$ cat src/rtl/mem_block_mover_pkg.sv
// mem_block_mover_pkg
// Shared definitions for the block mover: FSM state encoding, default
// widths and the operation-mode constants seen on the 'mode' input.
package mem_block_mover_pkg;

  localparam int IDX_W_DEF  = 5;   // word index width (32-word memory)
  localparam int DATA_W_DEF = 32;  // memory data and address width

  localparam logic MODE_COPY = 1'b0;  // read src word, write it to dst
  localparam logic MODE_FILL = 1'b1;  // write fill pattern to dst

  typedef enum logic [1:0] {
    ST_IDLE = 2'd0,
    ST_RD   = 2'd1,
    ST_WR   = 2'd2,
    ST_DONE = 2'd3
  } state_t;

endpackage

$ cat src/rtl/mem_block_mover_addr.sv
// mem_addr_pack
// Maps a word index to the memory byte address. The index is replicated
// into two adjacent fields above the byte offset:
//   addr = {zeros, idx, idx, 2'b00}
// Ports:
//   idx  - word index
//   addr - byte address presented to the memory
module mem_addr_pack #(
  parameter int IDX_W  = 5,
  parameter int DATA_W = 32
) (
  input  logic [IDX_W-1:0]  idx,
  output logic [DATA_W-1:0] addr
);

  always_comb begin
    addr = '0;
    addr[2 +: IDX_W]         = idx;
    addr[2 + IDX_W +: IDX_W] = idx;
  end

endmodule

$ cat src/rtl/mem_block_mover.sv
// mem_block_mover
// Moves a block of words inside a single-port memory. COPY reads a source
// word (RD) then writes it (WR), two cycles per word; FILL writes a latched
// pattern every cycle. Indices advance modulo the memory size, in strictly
// ascending order, so overlapping ranges propagate without correction.
//
// Handshake: 'start' is a one-cycle request that is only looked at in IDLE;
// it is accepted on the rising edge where it is high, busy rises in the
// next cycle and stays high until the one-cycle 'done' pulse (busy=0 then).
// A start seen while busy or in DONE is dropped, never queued.
//
// Ports:
//   clock, reset         - rising-edge clock, synchronous active-high reset
//   start, mode          - request strobe and operation (COPY/FILL)
//   src_idx, dst_idx     - first source / destination word index
//   len                  - word count 0..2^IDX_W
//   fill_data            - FILL pattern
//   busy, done           - operation status
//   xfer_cnt, checksum   - words written / XOR of words written
//   mem_sel..mem_wdata   - memory request; mem_rdata is same-cycle read data
//   dbg_state            - current FSM state
module mem_block_mover
  import mem_block_mover_pkg::*;
#(
  parameter int IDX_W  = IDX_W_DEF,
  parameter int DATA_W = DATA_W_DEF
) (
  input  logic              clock,
  input  logic              reset,
  input  logic              start,
  input  logic              mode,
  input  logic [IDX_W-1:0]  src_idx,
  input  logic [IDX_W-1:0]  dst_idx,
  input  logic [IDX_W:0]    len,
  input  logic [DATA_W-1:0] fill_data,
  output logic              busy,
  output logic              done,
  output logic [IDX_W:0]    xfer_cnt,
  output logic [DATA_W-1:0] checksum,
  output logic              mem_sel,
  output logic [DATA_W-1:0] mem_addr,
  output logic              mem_wen,
  output logic [DATA_W-1:0] mem_wdata,
  input  logic [DATA_W-1:0] mem_rdata,
  output logic [1:0]        dbg_state
);

  localparam logic [IDX_W-1:0] IDX_ONE = IDX_W'(1);
  localparam logic [IDX_W:0]   CNT_ONE = (IDX_W + 1)'(1);

  state_t              state, next_state;
  logic                mode_q;
  logic [IDX_W-1:0]    src_q, dst_q;
  logic [IDX_W:0]      len_q;
  logic [DATA_W-1:0]   fill_q;
  logic [DATA_W-1:0]   data_q;

  logic [IDX_W:0]      cnt_inc;
  logic [IDX_W-1:0]    idx_sel;
  logic [DATA_W-1:0]   wr_word;
  logic [DATA_W-1:0]   addr_packed;
  logic                in_xfer;

  assign cnt_inc   = xfer_cnt + CNT_ONE;
  assign idx_sel   = (state == ST_RD) ? src_q : dst_q;
  assign wr_word   = (mode_q == MODE_FILL) ? fill_q : data_q;
  assign dbg_state = state;

  mem_addr_pack #(
    .IDX_W  (IDX_W),
    .DATA_W (DATA_W)
  ) u_addr (
    .idx  (idx_sel),
    .addr (addr_packed)
  );

  // Next-state logic.
  always_comb begin
    next_state = state;
    case (state)
      ST_IDLE: begin
        if (start) begin
          if (len == '0)              next_state = ST_DONE;
          else if (mode == MODE_FILL) next_state = ST_WR;
          else                        next_state = ST_RD;
        end
      end
      ST_RD:   next_state = ST_WR;
      ST_WR: begin
        if (cnt_inc == len_q)         next_state = ST_DONE;
        else if (mode_q == MODE_COPY) next_state = ST_RD;
        else                          next_state = ST_WR;
      end
      ST_DONE: next_state = ST_IDLE;
      default: next_state = ST_IDLE;
    endcase
  end

  // Outputs are qualified with reset so an abort takes effect in the very
  // cycle reset is raised: the write that would otherwise land on the
  // reset edge is suppressed and no done pulse can escape.
  always_comb begin
    in_xfer   = ((state == ST_RD) || (state == ST_WR)) && !reset;
    busy      = in_xfer;
    done      = (state == ST_DONE) && !reset;
    mem_sel   = in_xfer;
    mem_wen   = in_xfer && (state == ST_WR);
    mem_addr  = in_xfer ? addr_packed : '0;
    mem_wdata = mem_wen ? wr_word : '0;
  end

  always_ff @(posedge clock) begin
    if (reset) begin
      state    <= ST_IDLE;
      mode_q   <= MODE_COPY;
      src_q    <= '0;
      dst_q    <= '0;
      len_q    <= '0;
      fill_q   <= '0;
      data_q   <= '0;
      xfer_cnt <= '0;
      checksum <= '0;
    end else begin
      state <= next_state;
      case (state)
        ST_IDLE: begin
          if (start) begin
            mode_q   <= mode;
            src_q    <= src_idx;
            dst_q    <= dst_idx;
            len_q    <= len;
            fill_q   <= fill_data;
            xfer_cnt <= '0;
            checksum <= '0;
          end
        end
        ST_RD: data_q <= mem_rdata;
        ST_WR: begin
          xfer_cnt <= cnt_inc;
          checksum <= checksum ^ wr_word;
          src_q    <= src_q + IDX_ONE;
          dst_q    <= dst_q + IDX_ONE;
        end
        default: ;
      endcase
    end
  end

endmodule

$ cat config.mk
export PLATFORM = asap7
export DESIGN_NAME = mem_block_mover
export DESIGN_NICKNAME = d
export VERILOG_FILES = /design/src/rtl/mem_block_mover_pkg.sv /design/src/rtl/mem_block_mover_addr.sv /design/src/rtl/mem_block_mover.sv
export SDC_FILE = /design/constraint.sdc
export NUM_CORES = 1
export LEC_CHECK = 0
export BUFFER_PORTS_ARGS = -buffer_cell BUFx4_ASAP7_75t_R
export CAP_MARGIN = 30
export CORE_ASPECT_RATIO = 0.75
export CORE_UTILIZATION = 54
export CORNER = BC
export CTS_CLUSTER_DIAMETER = 15
export DETAILED_ROUTE_END_ITERATION = 10
export PLACE_DENSITY = 0.92
export SETUP_SLACK_MARGIN = 20.0
export SYNTH_ARGS = -nofsm -noshare
export SYNTH_HDL_FRONTEND = slang
export SYNTH_HIERARCHICAL = 1
export SYNTH_MINIMUM_KEEP_SIZE = 0
export SYNTH_SLANG_ARGS = --single-unit
$ cat constraint.sdc
# times in ps, capacitances in fF
create_clock -name clock -period 208 [get_ports clock]
set_input_delay 10.4 -clock clock [delete_from_list [all_inputs] [get_ports clock]]
set_output_delay 10.4 -clock clock [all_outputs]
set_load 1 [all_outputs]
== Word level (Yosys, flattened, before mapping) ==
Index checks and enable logic that the tools add are counted.
Word-level totals
  logic and storage cells: 46
  bits in registers: 121
  input port bits: 84
  output and inout bits: 108
Cells by class
  bitwise operators: 1
  $add $sub $neg: 3
  muxes and demuxes: 18
  reductions and logical operators: 10
  eq/ne operators: 5
Operators by type and width (number)
  $mux W32: 3
  $pmux W32 S2: 1
  $xor A32 B32 Y32: 1
  $pmux W5 S2: 2
  $mux W5: 3
  $mux W12: 1
  $pmux W6 S2: 1
  $add A5 B1 Y5 const B: 2
  $mux W2: 5
  $pmux W2 S4: 1
  $add A6 B1 Y6 const B: 1
  $eq A6 B6 Y1: 1
  $logic_not A6 Y1: 1
  $mux W6: 1
  $eq A2 B2 Y1 const B: 2
  $reduce_and A2 Y1: 2
  $logic_and A1 B1 Y1: 3
  $eq A2 B1 Y1 const B: 1
  $logic_not A2 Y1: 1
  $ne A2 B2 Y1 const B: 1
  $reduce_bool A2 Y1: 1
  $logic_not A1 Y1: 1
  $logic_or A1 B1 Y1: 1

== Logic depth before layout (Yosys ltp) ==
Gate-level depths: netlist of run 1.
  depth after elaboration: 5
  mapped depth: 8
  mapped depth without buffers: 6

== Hierarchy ==
The synthesis of run 1 kept the hierarchy.
Modules (own cells, without submodules)
  mem_block_mover: instances 1, sequential area each 35.284 µm², cells an instance 743, area each 92.160 µm²
  mem_addr_pack: instances 1, sequential area each 0.000 µm², cells an instance 33, area each 2.377 µm²

== Least setup slack after synthesis of run 1 ==
OpenSTA, ideal clock, no wires.
  path kind: register to register
  start: register state[0] (netlist: dbg_state[0])
  end: register checksum[4]
  required time: 193.0 ps
  stages on the path, launching flop included: 9
  arrival: 163.5 ps
  path slack: 29.4 ps
  library setup time: 15.0 ps
  buffers on the path: 2
  clock period less this slack: 178.6 ps
  cell sequence: DFFHQNx1 -> INVx4 -> OR3x1 -> BUFx6f -> INVx5 -> BUFx12f -> AND2x4 -> OR3x1 -> OA21x2
Between the ends
  cells in the longest elaborated chain, start to end: 3
  elaborated cells between the ends (all ways): 6
  classes of those cells: eq/ne: 2; mux: 1; reduce/logical: 3
Ends and longest elaborated chain
  start, declared: RTL line mem_block_mover.sv:51  | state_t state, next_state;
  start signal, assigned: RTL line mem_block_mover.sv:124  | state <= next_state;
  $eq A2 B2 Y1 or $logic_not A2 Y1 (tied branches): RTL line mem_block_mover.sv:125  | case (state)
  $reduce_bool A2 Y1 (no line) or $ne A2 B2 Y1 (tied branches)
  $reduce_and A2 Y1 (no line)
  end signal, assigned: RTL line mem_block_mover.sv:140  | checksum <= checksum ^ wr_word;
  end, declared: RTL line mem_block_mover.sv:39  | output logic [DATA_W-1:0] checksum,
Several ways; a longest one is shown, not always the timed one.
A chain may end at the register's enable or synchronous reset.

== Final worst setup path of run 1 ==
  start: register mode_q
  end: output mem_wdata[29]
Between the ends
  cells in the longest elaborated chain, start to end: 2
Ends and longest elaborated chain
  start, declared: RTL line mem_block_mover.sv:52  | logic mode_q;
  start signal, assigned: RTL line mem_block_mover.sv:128  | mode_q <= mode;
  $mux W32: RTL line mem_block_mover.sv:66  | assign wr_word = (mode_q == MODE_FILL) ? fill_q : data_q;
  $mux W32: RTL line mem_block_mover.sv:109  | mem_wdata = mem_wen ? wr_word : '0;
  end, declared: RTL line mem_block_mover.sv:43  | output logic [DATA_W-1:0] mem_wdata,
Every way passes these cells.

==> report_table.html, run 1 <==
<table>
<tr><th>Metric</th><th>Value</th></tr>
<tr><th colspan="2">Drt</th></tr>
<tr><td>Total detailed-routing wirelength</td><td>3490 um</td></tr>
<tr><td>Via count</td><td>9849</td></tr>
<tr><td>Final ANT Viol Nets</td><td>0</td></tr>
<tr><td>DR WL M4</td><td>463 um</td></tr>
<tr><td>Violation count after the first detailed-routing iteration</td><td>231</td></tr>
<tr><td>Average routed wire per standard cell</td><td>2.59 um</td></tr>
<tr><td>Routed length on M3</td><td>1840 um</td></tr>
<tr><td>Number of search-and-repair iterations in the first detailed-routing pass</td><td>4</td></tr>
<tr><td>Vias per cell</td><td>approximately 7.3</td></tr>
<tr><td>Top metal layer carrying routed signals</td><td>M5</td></tr>
<tr><td>DRC violation count after routing</td><td>0</td></tr>
<tr><td>Sum of routed wire segments on M2</td><td>1050 um</td></tr>
<tr><th colspan="2">Synth</th></tr>
<tr><td>Cells taking the most area after synthesis</td><td>DFFHQNx1, OA211x2, NAND2x1, AND2x2, BUFx2</td></tr>
<tr><td>Predominant post-synthesis flop cell</td><td>DFFHQNx1</td></tr>
<tr><td>Seq cells post-synth</td><td>between 100 and 150</td></tr>
<tr><td>Post-synthesis instance area</td><td>94.5 sq um</td></tr>
<tr><td>Gate Count Post-Synth</td><td>776</td></tr>
<tr><td>Ys Warns</td><td>33</td></tr>
<tr><td>Mean instance size in the synthesized netlist</td><td>0.122 sq um</td></tr>
<tr><td>Commonest cells in the synthesized netlist</td><td>DFFHQNx1, NAND2x1, OA211x2</td></tr>
<tr><td>Sequential-to-total area share from yosys stat</td><td>37.3%</td></tr>
<tr><td>Library cell with the highest instance count after synthesis</td><td>DFFHQNx1</td></tr>
<tr><td>Largest area contributor in the netlist</td><td>DFFHQNx1</td></tr>
<tr><td>Area share of the largest cell type after synthesis</td><td>between 30% and 40%</td></tr>
<tr><td>Share of synthesized registers carrying an async set or reset</td><td>0%</td></tr>
<tr><td>Number of different library cells in the post-synthesis netlist</td><td>34</td></tr>
<tr><th colspan="2">Global routing</th></tr>
<tr><td>Largest net degree at the start of global routing</td><td>39</td></tr>
<tr><td>Total routing usage reported by global routing</td><td>between 10% and 20%</td></tr>
<tr><td>Via count of the first global-routing pass</td><td>8603</td></tr>
<tr><td>Wire length of the first global-routing pass</td><td>4490 um</td></tr>
<tr><td>Global-route congestion overflow total</td><td>0</td></tr>
<tr><th colspan="2">STA</th></tr>
<tr><td>Clock Skews</td><td>3.46 ps</td></tr>
<tr><td>Final setup vio count</td><td>70</td></tr>
<tr><td>Number of max-slew violations in the final report</td><td>0</td></tr>
<tr><td>Setup repair after global routing missed its margin</td><td>true</td></tr>
<tr><td>Final setup slack of the worst path</td><td>-18.0 ps</td></tr>
<tr><td>Pin slew with the least headroom to its limit</td><td>114 ps</td></tr>
<tr><td>Final critical-path required period</td><td>about 230 ps</td></tr>
<tr><td>Max Clk Rate</td><td>4.42 GHz</td></tr>
<tr><td>Rel. slew slack</td><td>64.5%</td></tr>
<tr><td>Number of hold-slack violations in the final timing report</td><td>0</td></tr>
<tr><td>Setup TNS after final layout</td><td>-748 ps</td></tr>
<tr><td>Period utilization</td><td>109%</td></tr>
<tr><th colspan="2">Worst hold path</th></tr>
<tr><td>Hold/Removal Path Class</td><td>input pin to register</td></tr>
<tr><td>Worst hold path startpoint</td><td>mode</td></tr>
<tr><td>Hold Crit Depth</td><td>5</td></tr>
<tr><td>Hold Path End</td><td>dbg_state[0]$_SDFFE_PP0P_</td></tr>
<tr><th colspan="2">Finish</th></tr>
<tr><td>Core utilization of the finished layout</td><td>88.6%</td></tr>
<tr><td>Fraction of final layout cells with drive strength greater than 1</td><td>65.8%</td></tr>
<tr><td>Layout Nets</td><td>1336</td></tr>
<tr><td>Fill cell total of the finished layout</td><td>528</td></tr>
<tr><td>Total inserted antenna cells</td><td>0</td></tr>
<tr><td>Area growth, synth to finish</td><td>61.8%</td></tr>
<tr><td>Final std cell area, no fill</td><td>153 sq um</td></tr>
<tr><th colspan="2">Status</th></tr>
<tr><td>Violations in the final reports</td><td>negative setup slack</td></tr>
<tr><td>Status</td><td>finished with violations</td></tr>
<tr><th colspan="2">Setup path</th></tr>
<tr><td>Setup slack of the most critical reg-to-reg path</td><td>-11 ps</td></tr>
<tr><td>Maximum net fanout on the critical path</td><td>6</td></tr>
<tr><td>Critical Path Source Type</td><td>register</td></tr>
<tr><td>Worst reg2reg startpoint</td><td>dbg_state[1]$_SDFFE_PP0P_</td></tr>
<tr><td>Worst Path Class, Setup</td><td>register to primary output</td></tr>
<tr><td>Critical Path RT</td><td>198 ps</td></tr>
<tr><td>Arrival time of the worst setup path</td><td>~220 ps</td></tr>
<tr><td>Capturing point of the worst reg2reg path</td><td>checksum[22]$_SDFFE_PP0P_</td></tr>
<tr><td>Reg2reg path depth</td><td>10</td></tr>
<tr><td>Crit end category</td><td>primary output</td></tr>
<tr><th colspan="2">Place</th></tr>
<tr><td>Port Buffer Count</td><td>about 170</td></tr>
<tr><td>Post-DP HPWL</td><td>around 1500 um</td></tr>
<tr><td>Placement Cell Area</td><td>111 sq um</td></tr>
<tr><td>Worst setup slack after placement</td><td>between 10 and 15 ps</td></tr>
<tr><td>GPL Wtd Cong</td><td>0.561</td></tr>
<tr><th colspan="2">CTS</th></tr>
<tr><td>Post-CTS clock slew at the launch and capture registers of the worst setup and hold paths</td><td>roughly 11 ps</td></tr>
<tr><td>CTS tree</td><td>built</td></tr>
<tr><td>Depth of the CTS H-tree</td><td>4</td></tr>
<tr><td>Clk Tree Root Cell</td><td>BUFx4</td></tr>
<tr><td>TritonCTS buffer count</td><td>17</td></tr>
<tr><td>CTS Sinks</td><td>121</td></tr>
<tr><td>Clock Path Buffers</td><td>2</td></tr>
<tr><td>Worst skew pair latency</td><td>~62 ps</td></tr>
<tr><th colspan="2">Die</th></tr>
<tr><td>Area of the die</td><td>233 sq um</td></tr>
<tr><td>Core Box Area</td><td>approximately 170 sq um</td></tr>
<tr><td>Row Count</td><td>42</td></tr>
<tr><td>Initial Utilization</td><td>54.7%</td></tr>
<tr><td>Chip height</td><td>13.5 um</td></tr>
<tr><td>I/O Pins</td><td>between 150 and 200</td></tr>
<tr><td>Die extent in x</td><td>17.3 um</td></tr>
<tr><th colspan="2">Power and ir drop</th></tr>
<tr><td>Leakage power</td><td>120 nW</td></tr>
<tr><td>Worst-case vdd ir drop</td><td>13400 uV</td></tr>
<tr><td>Ratio of total power to cell area</td><td>21900 mW/mm^2</td></tr>
<tr><th colspan="2">Flow run</th></tr>
<tr><td>Maximum Capacitance Violations</td><td>0</td></tr>
</table>
-- how the worst max path moves through the flow --
stage	depth (start not counted)	endpoint	slack (ps)	from
finish	6	mem_wdata[29]	-18	mode_q$_SDFFE_PP0P_
global route	6	mem_wdata[29]	-22	mode_q$_SDFFE_PP0P_
CTS	5	mem_wdata[17]	-15	dbg_state[1]$_SDFFE_PP0P_
detailed placement	6	xfer_cnt[3]$_SDFFE_PP0P_	10	dbg_state[1]$_SDFFE_PP0P_
global placement	6	xfer_cnt[3]$_SDFFE_PP0P_	14	dbg_state[1]$_SDFFE_PP0P_
floorplan	8	checksum[4]$_SDFFE_PP0P_	29	dbg_state[0]$_SDFFE_PP0P_
-- flip-flops by register name, summed over array words and instances (netlist names) --
| name | count |
|---|---|
| mode_q | 1 |
| fill_q | 32 |
| xfer_cnt | 6 |
| dst_q | 5 |
| dbg_state | 2 |
| len_q | 6 |
| src_q | 5 |
| data_q | 32 |
| checksum | 32 |
-- power breakdown --
part	switching (W)	total (W)	internal [W]
combinational	0.000443	0.00106	0.000616
sequential	0.0000761	0.00109	0.00102
clock	0.000412	0.00120	0.000786
total	0.000931	0.00335	0.00242
-- layout by cell type (no fill, tap or decap), types with 22 or more instances in the layout --
| master | instances |
|---|---|
| BUFx2 | 217 |
| BUFx4 | 124 |
| DFFHQNx1 | 118 |
| OA211x2 | 91 |
| NAND2x1 | 90 |
| BUFx6f | 78 |
| BUFx3 | 77 |
| INVx1 | 67 |
| AND2x2 | 46 |
| OR3x1 | 46 |
| AO21x1 | 30 |
| AOI21x1 | 30 |
| AND2x4 | 29 |
| OR2x2 | 27 |
| TIELOx1 | 22 |
-- per-stage QoR --
stage,hold slack [ps],cells,total power [W]
floorplan,19.2,797,0.00165
global placement,31.9,987,0.00176
detailed placement,32.2,987,0.00177
CTS,-1.41,1279,0.00314
global route,1.62,1348,0.00340
finish,4.01,1348,0.00335
-- critical path, stage by stage, from the launching register on --
cell	delay, ps
DFFHQNx2	49
BUFx6f	20
BUFx12f	15
NAND2x1	7
OA211x2	31
AND2x4	16
BUFx6f	11
-- timing repair --
item | 4_1_cts | 5_1_grt
hold buffers | 214 | 22
cloned | 8 | 9
setup endpoints to repair | 56 | 119
setup buffers | 39 | 38
resized for setup | 169 | 119
hold endpoints to repair | 90 | 22
pin swaps | 38 | 84
-- kinds of logic (layout without fill, tap and decap cells) --
group                     Yosys count  count (layout)  synth area share [%]
other                               1              22                0.0463
AOI/OAI and AO/OA                 194             195                  22.5
and+or+nand+nor                   288             291                  27.2
DFF                               121             121                  37.3
buffers and inverters             161             624                  11.1
xor gates and xnor gates           11              11                  1.88
-- layer usage --
layer	up-vias	GRT usage, %
M7	-	0
M2	5223	31.7
M5	0	4.94
M1	3478	-
M3	982	33.6
M6	0	0
M4	166	4.17
-- area by class of cell --
| class | instances | area [sq um] | area share [%] |
|---|---|---|---|
| Tie cell | 22 | 0.962 | 0.629 |
| Inverter | 73 | 3.40 | 2.22 |
| Multi-Input combinational cell | 497 | 52.9 | 34.6 |
| Sequential cell | 121 | 35.3 | 23.1 |
| Clock inverter | 5 | 0.452 | 0.295 |
| Tap cell | 84 | 2.45 | 1.60 |
| Clock buffer | 26 | 5.69 | 3.72 |
| Timing Repair Buffer | 520 | 51.8 | 33.9 |
Power figures use the tool's default switching activity.
==> inputs of run 2 (changes only) <==
==> constraint.sdc (replaced) <==
# times in ps, capacitances in fF
create_clock -name clock -period 210 [get_ports clock]
set_input_delay 10.5 -clock clock [delete_from_list [all_inputs] [get_ports clock]]
set_output_delay 10.5 -clock clock [all_outputs]
set_load 1 [all_outputs]
==> run 2 against run 1 <==
- highest routed layer unchanged
- the run still ends with negative setup slack unresolved
- via count shrank 5.1%
- sequential share of layout area grew 0.81 points
- non-clock buffer count shrank 40
- critical path depth is the same
- sequential cell count is the same
- clock power grew 3%
- sequential power is essentially flat
==> report_table.html, run 2 (synthesis results as in run 1) <==
<table>
<tr><th>Metric</th><th>Value</th></tr>
<tr><th colspan="2">Die</th></tr>
<tr><td>Row Count</td><td>42</td></tr>
<tr><td>Initial Utilization</td><td>54.7%</td></tr>
<tr><td>Core Box Area</td><td>173 sq um</td></tr>
<tr><td>Chip height</td><td>about 13 um</td></tr>
<tr><td>I/O Pins</td><td>192</td></tr>
<tr><td>Area of the die</td><td>233 sq um</td></tr>
<tr><td>Die extent in x</td><td>~17 um</td></tr>
<tr><th colspan="2">Status</th></tr>
<tr><td>Violations in the final reports</td><td>negative setup slack</td></tr>
<tr><td>Status</td><td>finished with violations</td></tr>
<tr><th colspan="2">Finish</th></tr>
<tr><td>Final std cell area, no fill</td><td>about 150 sq um</td></tr>
<tr><td>Core utilization of the finished layout</td><td>between 80% and 90%</td></tr>
<tr><td>Area growth, synth to finish</td><td>56.3%</td></tr>
<tr><td>Leading cell type in the layout, fill and taps excluded</td><td>BUFx2</td></tr>
<tr><td>Most used cells in the layout excluding fill and tap cells</td><td>BUFx2, BUFx4, DFFHQNx1, NAND2x1, OA211x2</td></tr>
<tr><td>Final standard cell count with taps included and fillers excluded</td><td>1309</td></tr>
<tr><td>Fraction of final layout cells with drive strength greater than 1</td><td>64.4%</td></tr>
<tr><td>Total inserted antenna cells</td><td>0</td></tr>
<tr><td>Layout Nets</td><td>1296</td></tr>
<tr><td>Registers with the most flip-flops</td><td>checksum: 32 flops, data_q: 32 flops, fill_q: 32 flops</td></tr>
<tr><th colspan="2">Worst hold path</th></tr>
<tr><td>Hold/Removal Path Class</td><td>input pin to register</td></tr>
<tr><td>Hold Path End</td><td>checksum[21]$_SDFFE_PP0P_</td></tr>
<tr><td>Worst hold path startpoint</td><td>reset</td></tr>
<tr><td>Hold Crit Depth</td><td>4</td></tr>
<tr><th colspan="2">STA</th></tr>
<tr><td>Final setup vio count</td><td>49</td></tr>
<tr><td>Number of hold-slack violations in the final timing report</td><td>0</td></tr>
<tr><td>Rel. slew slack</td><td>66.6%</td></tr>
<tr><td>Setup TNS after final layout</td><td>-613 ps</td></tr>
<tr><td>Pin slew with the least headroom to its limit</td><td>roughly 110 ps</td></tr>
<tr><td>Final setup slack of the worst path</td><td>-17.9 ps</td></tr>
<tr><td>Post-route worst hold slack</td><td>approximately 2.5 ps</td></tr>
<tr><td>Period utilization</td><td>109%</td></tr>
<tr><td>Clock Skews</td><td>4.47 ps</td></tr>
<tr><td>Number of max-slew violations in the final report</td><td>0</td></tr>
<tr><td>Max Clk Rate</td><td>4.39 GHz</td></tr>
<tr><td>Setup repair after global routing missed its margin</td><td>true</td></tr>
<tr><td>Final critical-path required period</td><td>228 ps</td></tr>
<tr><th colspan="2">Setup path</th></tr>
<tr><td>Critical Path Source Type</td><td>register</td></tr>
<tr><td>Worst Path Class, Setup</td><td>register to primary output</td></tr>
<tr><td>Worst reg2reg startpoint</td><td>dbg_state[0]$_SDFFE_PP0P_</td></tr>
<tr><td>Setup slack of the most critical reg-to-reg path</td><td>-2 ps</td></tr>
<tr><td>Reg2reg path depth</td><td>10</td></tr>
<tr><td>Maximum net fanout on the critical path</td><td>7</td></tr>
<tr><td>Arrival time of the worst setup path</td><td>217 ps</td></tr>
<tr><td>Crit end category</td><td>primary output</td></tr>
<tr><td>Capturing point of the worst reg2reg path</td><td>xfer_cnt[3]$_SDFFE_PP0P_</td></tr>
<tr><td>Critical Path RT</td><td>200 ps</td></tr>
<tr><th colspan="2">Place</th></tr>
<tr><td>Placement Cell Area</td><td>110 sq um</td></tr>
<tr><td>Post-DP HPWL</td><td>1510 um</td></tr>
<tr><td>Instance count after placement with tap cells included</td><td>985</td></tr>
<tr><td>GPL Wtd Cong</td><td>0.557</td></tr>
<tr><td>Port Buffer Count</td><td>169</td></tr>
<tr><th colspan="2">Power and ir drop</th></tr>
<tr><td>Leakage power</td><td>between 100 and 150 nW</td></tr>
<tr><td>Fraction of power spent switching nets</td><td>27.8%</td></tr>
<tr><td>Net switching power of the design</td><td>0.000916 W</td></tr>
<tr><td>Relative contribution of the clock network to total power</td><td>37.6%</td></tr>
<tr><td>Worst-case vdd ir drop</td><td>10300 uV</td></tr>
<tr><td>Relative contribution of combinational cells to total power</td><td>just under 30%</td></tr>
<tr><td>Fraction of power consumed by sequential logic</td><td>between 30% and 40%</td></tr>
<tr><td>Internal power consumption</td><td>roughly 0.0024 W</td></tr>
<tr><td>Ratio of total power to cell area</td><td>22300 mW/mm^2</td></tr>
<tr><th colspan="2">Drt</th></tr>
<tr><td>DRC violation count after routing</td><td>0</td></tr>
<tr><td>Vias per cell</td><td>about 7.1</td></tr>
<tr><td>Average routed wire per standard cell</td><td>2.49 um</td></tr>
<tr><td>Total detailed-routing wirelength</td><td>between 3000 and 4000 um</td></tr>
<tr><td>Via count</td><td>9350</td></tr>
<tr><td>Number of search-and-repair iterations in the first detailed-routing pass</td><td>4</td></tr>
<tr><td>Final ANT Viol Nets</td><td>0</td></tr>
<tr><td>Violation count after the first detailed-routing iteration</td><td>223</td></tr>
<tr><th colspan="2">Global routing</th></tr>
<tr><td>Wire length of the first global-routing pass</td><td>4310 um</td></tr>
<tr><td>Largest net degree at the start of global routing</td><td>66</td></tr>
<tr><td>Global-route congestion overflow total</td><td>0</td></tr>
<tr><td>Total routing usage reported by global routing</td><td>14.7%</td></tr>
<tr><td>Via count of the first global-routing pass</td><td>8389</td></tr>
<tr><th colspan="2">CTS</th></tr>
<tr><td>Clock Path Buffers</td><td>2</td></tr>
<tr><td>Post-CTS clock slew at the launch and capture registers of the worst setup and hold paths</td><td>between 10 and 15 ps</td></tr>
<tr><td>Clk Tree Root Cell</td><td>BUFx4</td></tr>
<tr><td>CTS tree</td><td>built</td></tr>
<tr><td>TritonCTS buffer count</td><td>17</td></tr>
<tr><td>CTS Sinks</td><td>121</td></tr>
<tr><td>Depth of the CTS H-tree</td><td>4</td></tr>
<tr><td>Worst skew pair latency</td><td>roughly 62 ps</td></tr>
<tr><th colspan="2">Flow run</th></tr>
<tr><td>Maximum Capacitance Violations</td><td>0</td></tr>
</table>
[run 2: worst max path at each step]
| stage | start | endpoint | slack [ps] | depth (start not counted) |
|---|---|---|---|---|
| 2_1_floorplan | dbg_state[0]$_SDFFE_PP0P_ | checksum[4]$_SDFFE_PP0P_ | 31 | 8 |
| 3_3_place_gp | dbg_state[1]$_SDFFE_PP0P_ | xfer_cnt[3]$_SDFFE_PP0P_ | 18 | 6 |
| 3_5_place_dp | dbg_state[1]$_SDFFE_PP0P_ | xfer_cnt[3]$_SDFFE_PP0P_ | 14 | 6 |
| 4_1_cts | dbg_state[0]$_SDFFE_PP0P_ | mem_addr[6] | -15 | 6 |
| 5_1_grt | dbg_state[0]$_SDFFE_PP0P_ | mem_addr[8] | -24 | 6 |
| 6_report | dbg_state[0]$_SDFFE_PP0P_ | mem_addr[8] | -18 | 6 |
[run 2: final cells by class]
type | count | area, sq um
Sequential cell | 121 | 35.3
Multi-Input combinational cell | 497 | 52.9
Tap cell | 84 | 2.45
Fill cell | 575 | 24.9
Clock buffer | 24 | 5.74
Clock inverter | 8 | 0.744
Timing Repair Buffer | 480 | 46.2
Tie cell | 22 | 0.962
Inverter | 73 | 3.46
[run 2: per-layer routing]
layer	GRT usage [%]	routed length, um
M2	29.8	994
M3	31.9	1700
M4	5.34	433
M5	4.03	134
M6	0	0
M7	0	0
[run 2: power by group through the flow]
stage | Combinational, W | Clock (W) | Sequential [W]
after floorplan | 0.000542 | 0 | 0.00109
after global placement | 0.000653 | 0 | 0.00110
after global routing | 0.000998 | 0.00126 | 0.00108
final | 0.000972 | 0.00124 | 0.00108
after detailed placement | 0.000659 | 0 | 0.00110
after CTS | 0.000827 | 0.00123 | 0.00107
[run 2: per-stage QoR]
step,setup slack (ps),total power [W]
detailed placement,14.4,0.00175
CTS,-14.6,0.00313
global route,-24.1,0.00335
finish,-17.9,0.00329
global placement,17.7,0.00175
floorplan,31.4,0.00163
[run 2: repair_timing]
action                     4_1_cts  5_1_grt
cloned                           6       11
setup buffers                   20       19
hold endpoints to repair        90       27
gates resized for setup        134      109
pin swaps                       14       37
setup endpoints to repair       54      105
hold buffers                   209       27
[run 2: worst max-delay path: stages, from the launching register on]
cell	delay, ps
DFFHQNx2	54
INVx4	11
BUFx6f	13
AND2x4	16
OA21x2	27
AND2x4	19
BUFx6f	11
==> inputs of run 3 (changes only) <==
--- a/config.mk
+++ b/config.mk
@@ -5,15 +5,17 @@
 export SDC_FILE = /design/constraint.sdc
 export NUM_CORES = 1
 export LEC_CHECK = 0
+export ABC_AREA = 1
 export BUFFER_PORTS_ARGS = -buffer_cell BUFx4_ASAP7_75t_R
 export CAP_MARGIN = 30
 export CORE_ASPECT_RATIO = 0.75
-export CORE_UTILIZATION = 54
+export CORE_UTILIZATION = 55
 export CORNER = BC
 export CTS_CLUSTER_DIAMETER = 15
 export DETAILED_ROUTE_END_ITERATION = 10
-export PLACE_DENSITY = 0.92
+export PLACE_DENSITY = 0.93
 export SETUP_SLACK_MARGIN = 20.0
+export SKIP_CTS_REPAIR_TIMING = 1
 export SYNTH_ARGS = -nofsm -noshare
 export SYNTH_HDL_FRONTEND = slang
 export SYNTH_HIERARCHICAL = 1
==> run 3 against run 2 <==
- the flow finishes with violations (negative hold slack, negative setup slack)
- sequential cell count unchanged
- via count decreased by 8.0%
- synthesized cell count increased by 3.5%
- design area decreased by 5.9%
- final cell count decreased by 2.2%
- power decreased by 7.8%
- routed wire length decreased by 20%
- non-clock buffer count decreased by 56
- setup slack got worse by 12 ps
- critical path type unchanged
==> report_table.html, run 3 <==
<table>
<tr><th>Metric</th><th>Value</th></tr>
<tr><th colspan="2">Status</th></tr>
<tr><td>Status</td><td>finished with violations</td></tr>
<tr><td>Violations in the final reports</td><td>negative hold slack, negative setup slack</td></tr>
<tr><th colspan="2">Global routing</th></tr>
<tr><td>Via count of the first global-routing pass</td><td>around 6800</td></tr>
<tr><td>Largest net degree at the start of global routing</td><td>77</td></tr>
<tr><td>M3 track utilization from global routing</td><td>20.1%</td></tr>
<tr><td>M2 capacity usage during global routing</td><td>about 25%</td></tr>
<tr><td>Layer carrying the most global-route usage</td><td>M2</td></tr>
<tr><td>Total routing usage reported by global routing</td><td>10.8%</td></tr>
<tr><td>Wire length of the first global-routing pass</td><td>3260 um</td></tr>
<tr><td>Global-route congestion overflow total</td><td>0</td></tr>
<tr><td>M4 demand-to-capacity share in global routing</td><td>4.34%</td></tr>
<tr><th colspan="2">CTS</th></tr>
<tr><td>Clock Path Buffers</td><td>2</td></tr>
<tr><td>TritonCTS buffer count</td><td>17</td></tr>
<tr><td>Depth of the CTS H-tree</td><td>4</td></tr>
<tr><td>Worst skew pair latency</td><td>61 ps</td></tr>
<tr><td>CTS Sinks</td><td>121</td></tr>
<tr><td>Post-CTS clock slew at the launch and capture registers of the worst setup and hold paths</td><td>12 ps</td></tr>
<tr><td>CTS tree</td><td>built</td></tr>
<tr><td>Clk Tree Root Cell</td><td>BUFx4</td></tr>
<tr><th colspan="2">Synth</th></tr>
<tr><td>Number of different library cells in the post-synthesis netlist</td><td>32</td></tr>
<tr><td>Fraction of the mapped netlist area in compound gates</td><td>27.8%</td></tr>
<tr><td>Seq cells post-synth</td><td>121</td></tr>
<tr><td>Post-synthesis share of cell area spent on xor and xnor gates</td><td>2.00%</td></tr>
<tr><td>Library cell with the highest instance count after synthesis</td><td>DFFHQNx1</td></tr>
<tr><td>Predominant post-synthesis flop cell</td><td>DFFHQNx1</td></tr>
<tr><td>Ys Warns</td><td>33</td></tr>
<tr><td>Share of synthesized registers carrying an async set or reset</td><td>0%</td></tr>
<tr><td>Gate Count Post-Synth</td><td>~800</td></tr>
<tr><td>Commonest cells in the synthesized netlist</td><td>DFFHQNx1, INVx1, AND2x2</td></tr>
<tr><td>Post-synthesis instance area</td><td>96.3 sq um</td></tr>
<tr><td>Area share of fa/ha/maj cells after synthesis</td><td>0%</td></tr>
<tr><td>Sequential-to-total area share from yosys stat</td><td>between 30% and 40%</td></tr>
<tr><td>Post-synthesis simple-gate area fraction</td><td>21.1%</td></tr>
<tr><td>Main combinational cell family by area after synthesis</td><td>compound AO/OA/AOI/OAI gates</td></tr>
<tr><td>Cells taking the most area after synthesis</td><td>DFFHQNx1, OA21x2, AND2x2, AO21x1, OA211x2</td></tr>
<tr><td>Area share of the largest cell type after synthesis</td><td>between 30 and 40%</td></tr>
<tr><td>Largest area contributor in the netlist</td><td>DFFHQNx1</td></tr>
<tr><td>Mean instance size in the synthesized netlist</td><td>0.120 sq um</td></tr>
<tr><th colspan="2">Worst hold path</th></tr>
<tr><td>Hold/Removal Path Class</td><td>input pin to register</td></tr>
<tr><th colspan="2">Place</th></tr>
<tr><td>GPL Wtd Cong</td><td>between 0.5 and 0.6</td></tr>
<tr><td>Port Buffer Count</td><td>169</td></tr>
<tr><td>Post-DP HPWL</td><td>1510 um</td></tr>
<tr><td>Worst setup slack after placement</td><td>6.03 ps</td></tr>
<tr><th colspan="2">Die</th></tr>
<tr><td>Area of the die</td><td>233 sq um</td></tr>
<tr><td>Initial Utilization</td><td>between 50% and 60%</td></tr>
<tr><td>Row Count</td><td>42</td></tr>
<tr><td>Die extent in x</td><td>17.3 um</td></tr>
<tr><td>Chip height</td><td>~13 um</td></tr>
<tr><td>Core Box Area</td><td>173 sq um</td></tr>
<tr><td>I/O Pins</td><td>about 190</td></tr>
<tr><th colspan="2">Flow run</th></tr>
<tr><td>Maximum Capacitance Violations</td><td>0</td></tr>
<tr><th colspan="2">Drt</th></tr>
<tr><td>Violation count after the first detailed-routing iteration</td><td>181</td></tr>
<tr><td>Average routed wire per standard cell</td><td>2.04 um</td></tr>
<tr><td>Total detailed-routing wirelength</td><td>2620 um</td></tr>
<tr><td>Number of search-and-repair iterations in the first detailed-routing pass</td><td>6</td></tr>
<tr><td>Vias per cell</td><td>6.72</td></tr>
<tr><td>Via count</td><td>8602</td></tr>
<tr><td>DRC violation count after routing</td><td>0</td></tr>
<tr><td>Final ANT Viol Nets</td><td>0</td></tr>
<tr><th colspan="2">Finish</th></tr>
<tr><td>Fill cell total of the finished layout</td><td>687</td></tr>
<tr><td>Area growth, synth to finish</td><td>44.4%</td></tr>
<tr><td>Most used cells in the layout excluding fill and tap cells</td><td>BUFx2, BUFx4, DFFHQNx1, INVx1, OA21x2</td></tr>
<tr><td>Registers with the most flip-flops</td><td>checksum: 32 flops, data_q: 32 flops, fill_q: 32 flops</td></tr>
<tr><td>Total inserted antenna cells</td><td>0</td></tr>
<tr><td>Leading cell type in the layout, fill and taps excluded</td><td>BUFx2</td></tr>
<tr><td>Layout Nets</td><td>1267</td></tr>
<tr><td>Fraction of final layout cells with drive strength greater than 1</td><td>60.4%</td></tr>
<tr><td>Register area</td><td>35.4 sq um</td></tr>
<tr><td>Area of the multi-input gates</td><td>49.5 sq um</td></tr>
<tr><th colspan="2">STA</th></tr>
<tr><td>Setup repair after global routing missed its margin</td><td>true</td></tr>
<tr><td>Final setup vio count</td><td>45</td></tr>
<tr><td>Post-route worst hold slack</td><td>-6.81 ps</td></tr>
<tr><td>Max Clk Rate</td><td>around 4.2 GHz</td></tr>
<tr><td>Rel. slew slack</td><td>51.1%</td></tr>
<tr><td>Final setup slack of the worst path</td><td>-30.4 ps</td></tr>
<tr><td>Number of max-slew violations in the final report</td><td>0</td></tr>
<tr><td>Pin slew with the least headroom to its limit</td><td>about 160 ps</td></tr>
<tr><td>Clock Skews</td><td>3.69 ps</td></tr>
<tr><td>Final critical-path required period</td><td>around 240 ps</td></tr>
<tr><td>Period utilization</td><td>114%</td></tr>
<tr><td>Number of hold-slack violations in the final timing report</td><td>19</td></tr>
<tr><th colspan="2">Setup path</th></tr>
<tr><td>Arrival time of the worst setup path</td><td>230 ps</td></tr>
<tr><td>Maximum net fanout on the critical path</td><td>8</td></tr>
<tr><td>Critical Path RT</td><td>200 ps</td></tr>
<tr><td>Crit end category</td><td>primary output</td></tr>
<tr><td>Critical Path Source Type</td><td>register</td></tr>
<tr><td>Worst Path Class, Setup</td><td>register to primary output</td></tr>
<tr><th colspan="2">Power and ir drop</th></tr>
<tr><td>Leakage power</td><td>roughly 100 nW</td></tr>
<tr><td>Ratio of total power to cell area</td><td>21800 mW/mm^2</td></tr>
<tr><td>Worst-case vdd ir drop</td><td>11000 uV</td></tr>
</table>
-- run 3: cell types whose count changed after synthesis, moves of 20 or more --
cell and delta:
NAND2x1 -63, OA21x2 +63, NOR2x1 +47, OR3x1 -47
OA211x2 -37, AO21x1 +32, INVx1 +29, OR2x2 -26
AOI21x1 -20
-- run 3: final timing paths --
kind / to / cells after the start / slack (ps) / start
setup / recovery: mem_wdata[24] / 9 / -30 / dbg_state[0]$_SDFFE_PP0P_
hold / removal: len_q[2]$_SDFFE_PP0P_ / 4 / -7 / len[2]
setup reg to reg: data_q[31]$_SDFFE_PP0P_ / 7 / 16 / dbg_state[1]$_SDFFE_PP0P_
hold reg to reg: dst_q[1]$_SDFFE_PP0P_ / 1 / 46 / dst_q[1]$_SDFFE_PP0P_
-- run 3: stage by stage --
step	cells	util [%]	power, W	cell area, sq um	TNS (ps)
2_1_floorplan	824	-	0.00155	97.2	0
3_3_place_gp	1009	64.9	0.00165	112	0
3_5_place_dp	1009	64.9	0.00165	112	0
4_1_cts	1041	68.8	0.00288	119	-1788
5_1_grt	1280	80.5	0.00310	139	-1242
6_report	1280	80.5	0.00303	139	-974
-- run 3: cells by family after synthesis --
group / count (synthesis)
compound gates: 257
xor+xnor: 12
simple gates: 216
other cells: 1
buf+inv: 196
flops: 121
-- run 3: routing by layer --
| layer | share of wire (%) | wire [um] |
|---|---|---|
| M7 | 0 | 0 |
| M2 | 34 | 881 |
| M3 | 51 | 1340 |
| M4 | 11 | 280 |
| M6 | 0 | 0 |
| M5 | 4.5 | 119 |
-- run 3: power breakdown --
group / internal (W) / switching, W
logic: 0.000418 / 0.000338
registers: 0.000983 / 0.0000486
clock network: 0.000801 / 0.000445
total: 0.00220 / 0.000832
-- run 3: critical path: stages (launching register included) --
cell      delay [ps]
DFFHQNx1          40
BUFx6f            18
INVx6              7
NOR2x2            14
BUFx6f            17
INVx5              7
AO21x1            18
NOR2x1            12
AND2x2            17
BUFx6f            12
-- run 3: layout make-up --
cell class	count	share of cell area, %
clock buffers	23	4.02
clock inverters	9	0.860
inverters	110	3.74
multi-input cells	485	35.6
flip-flops and latches	121	25.4
well taps	84	1.76
tie cells	22	0.692
repair buffers	424	27.8
repair inverters	2	0.115
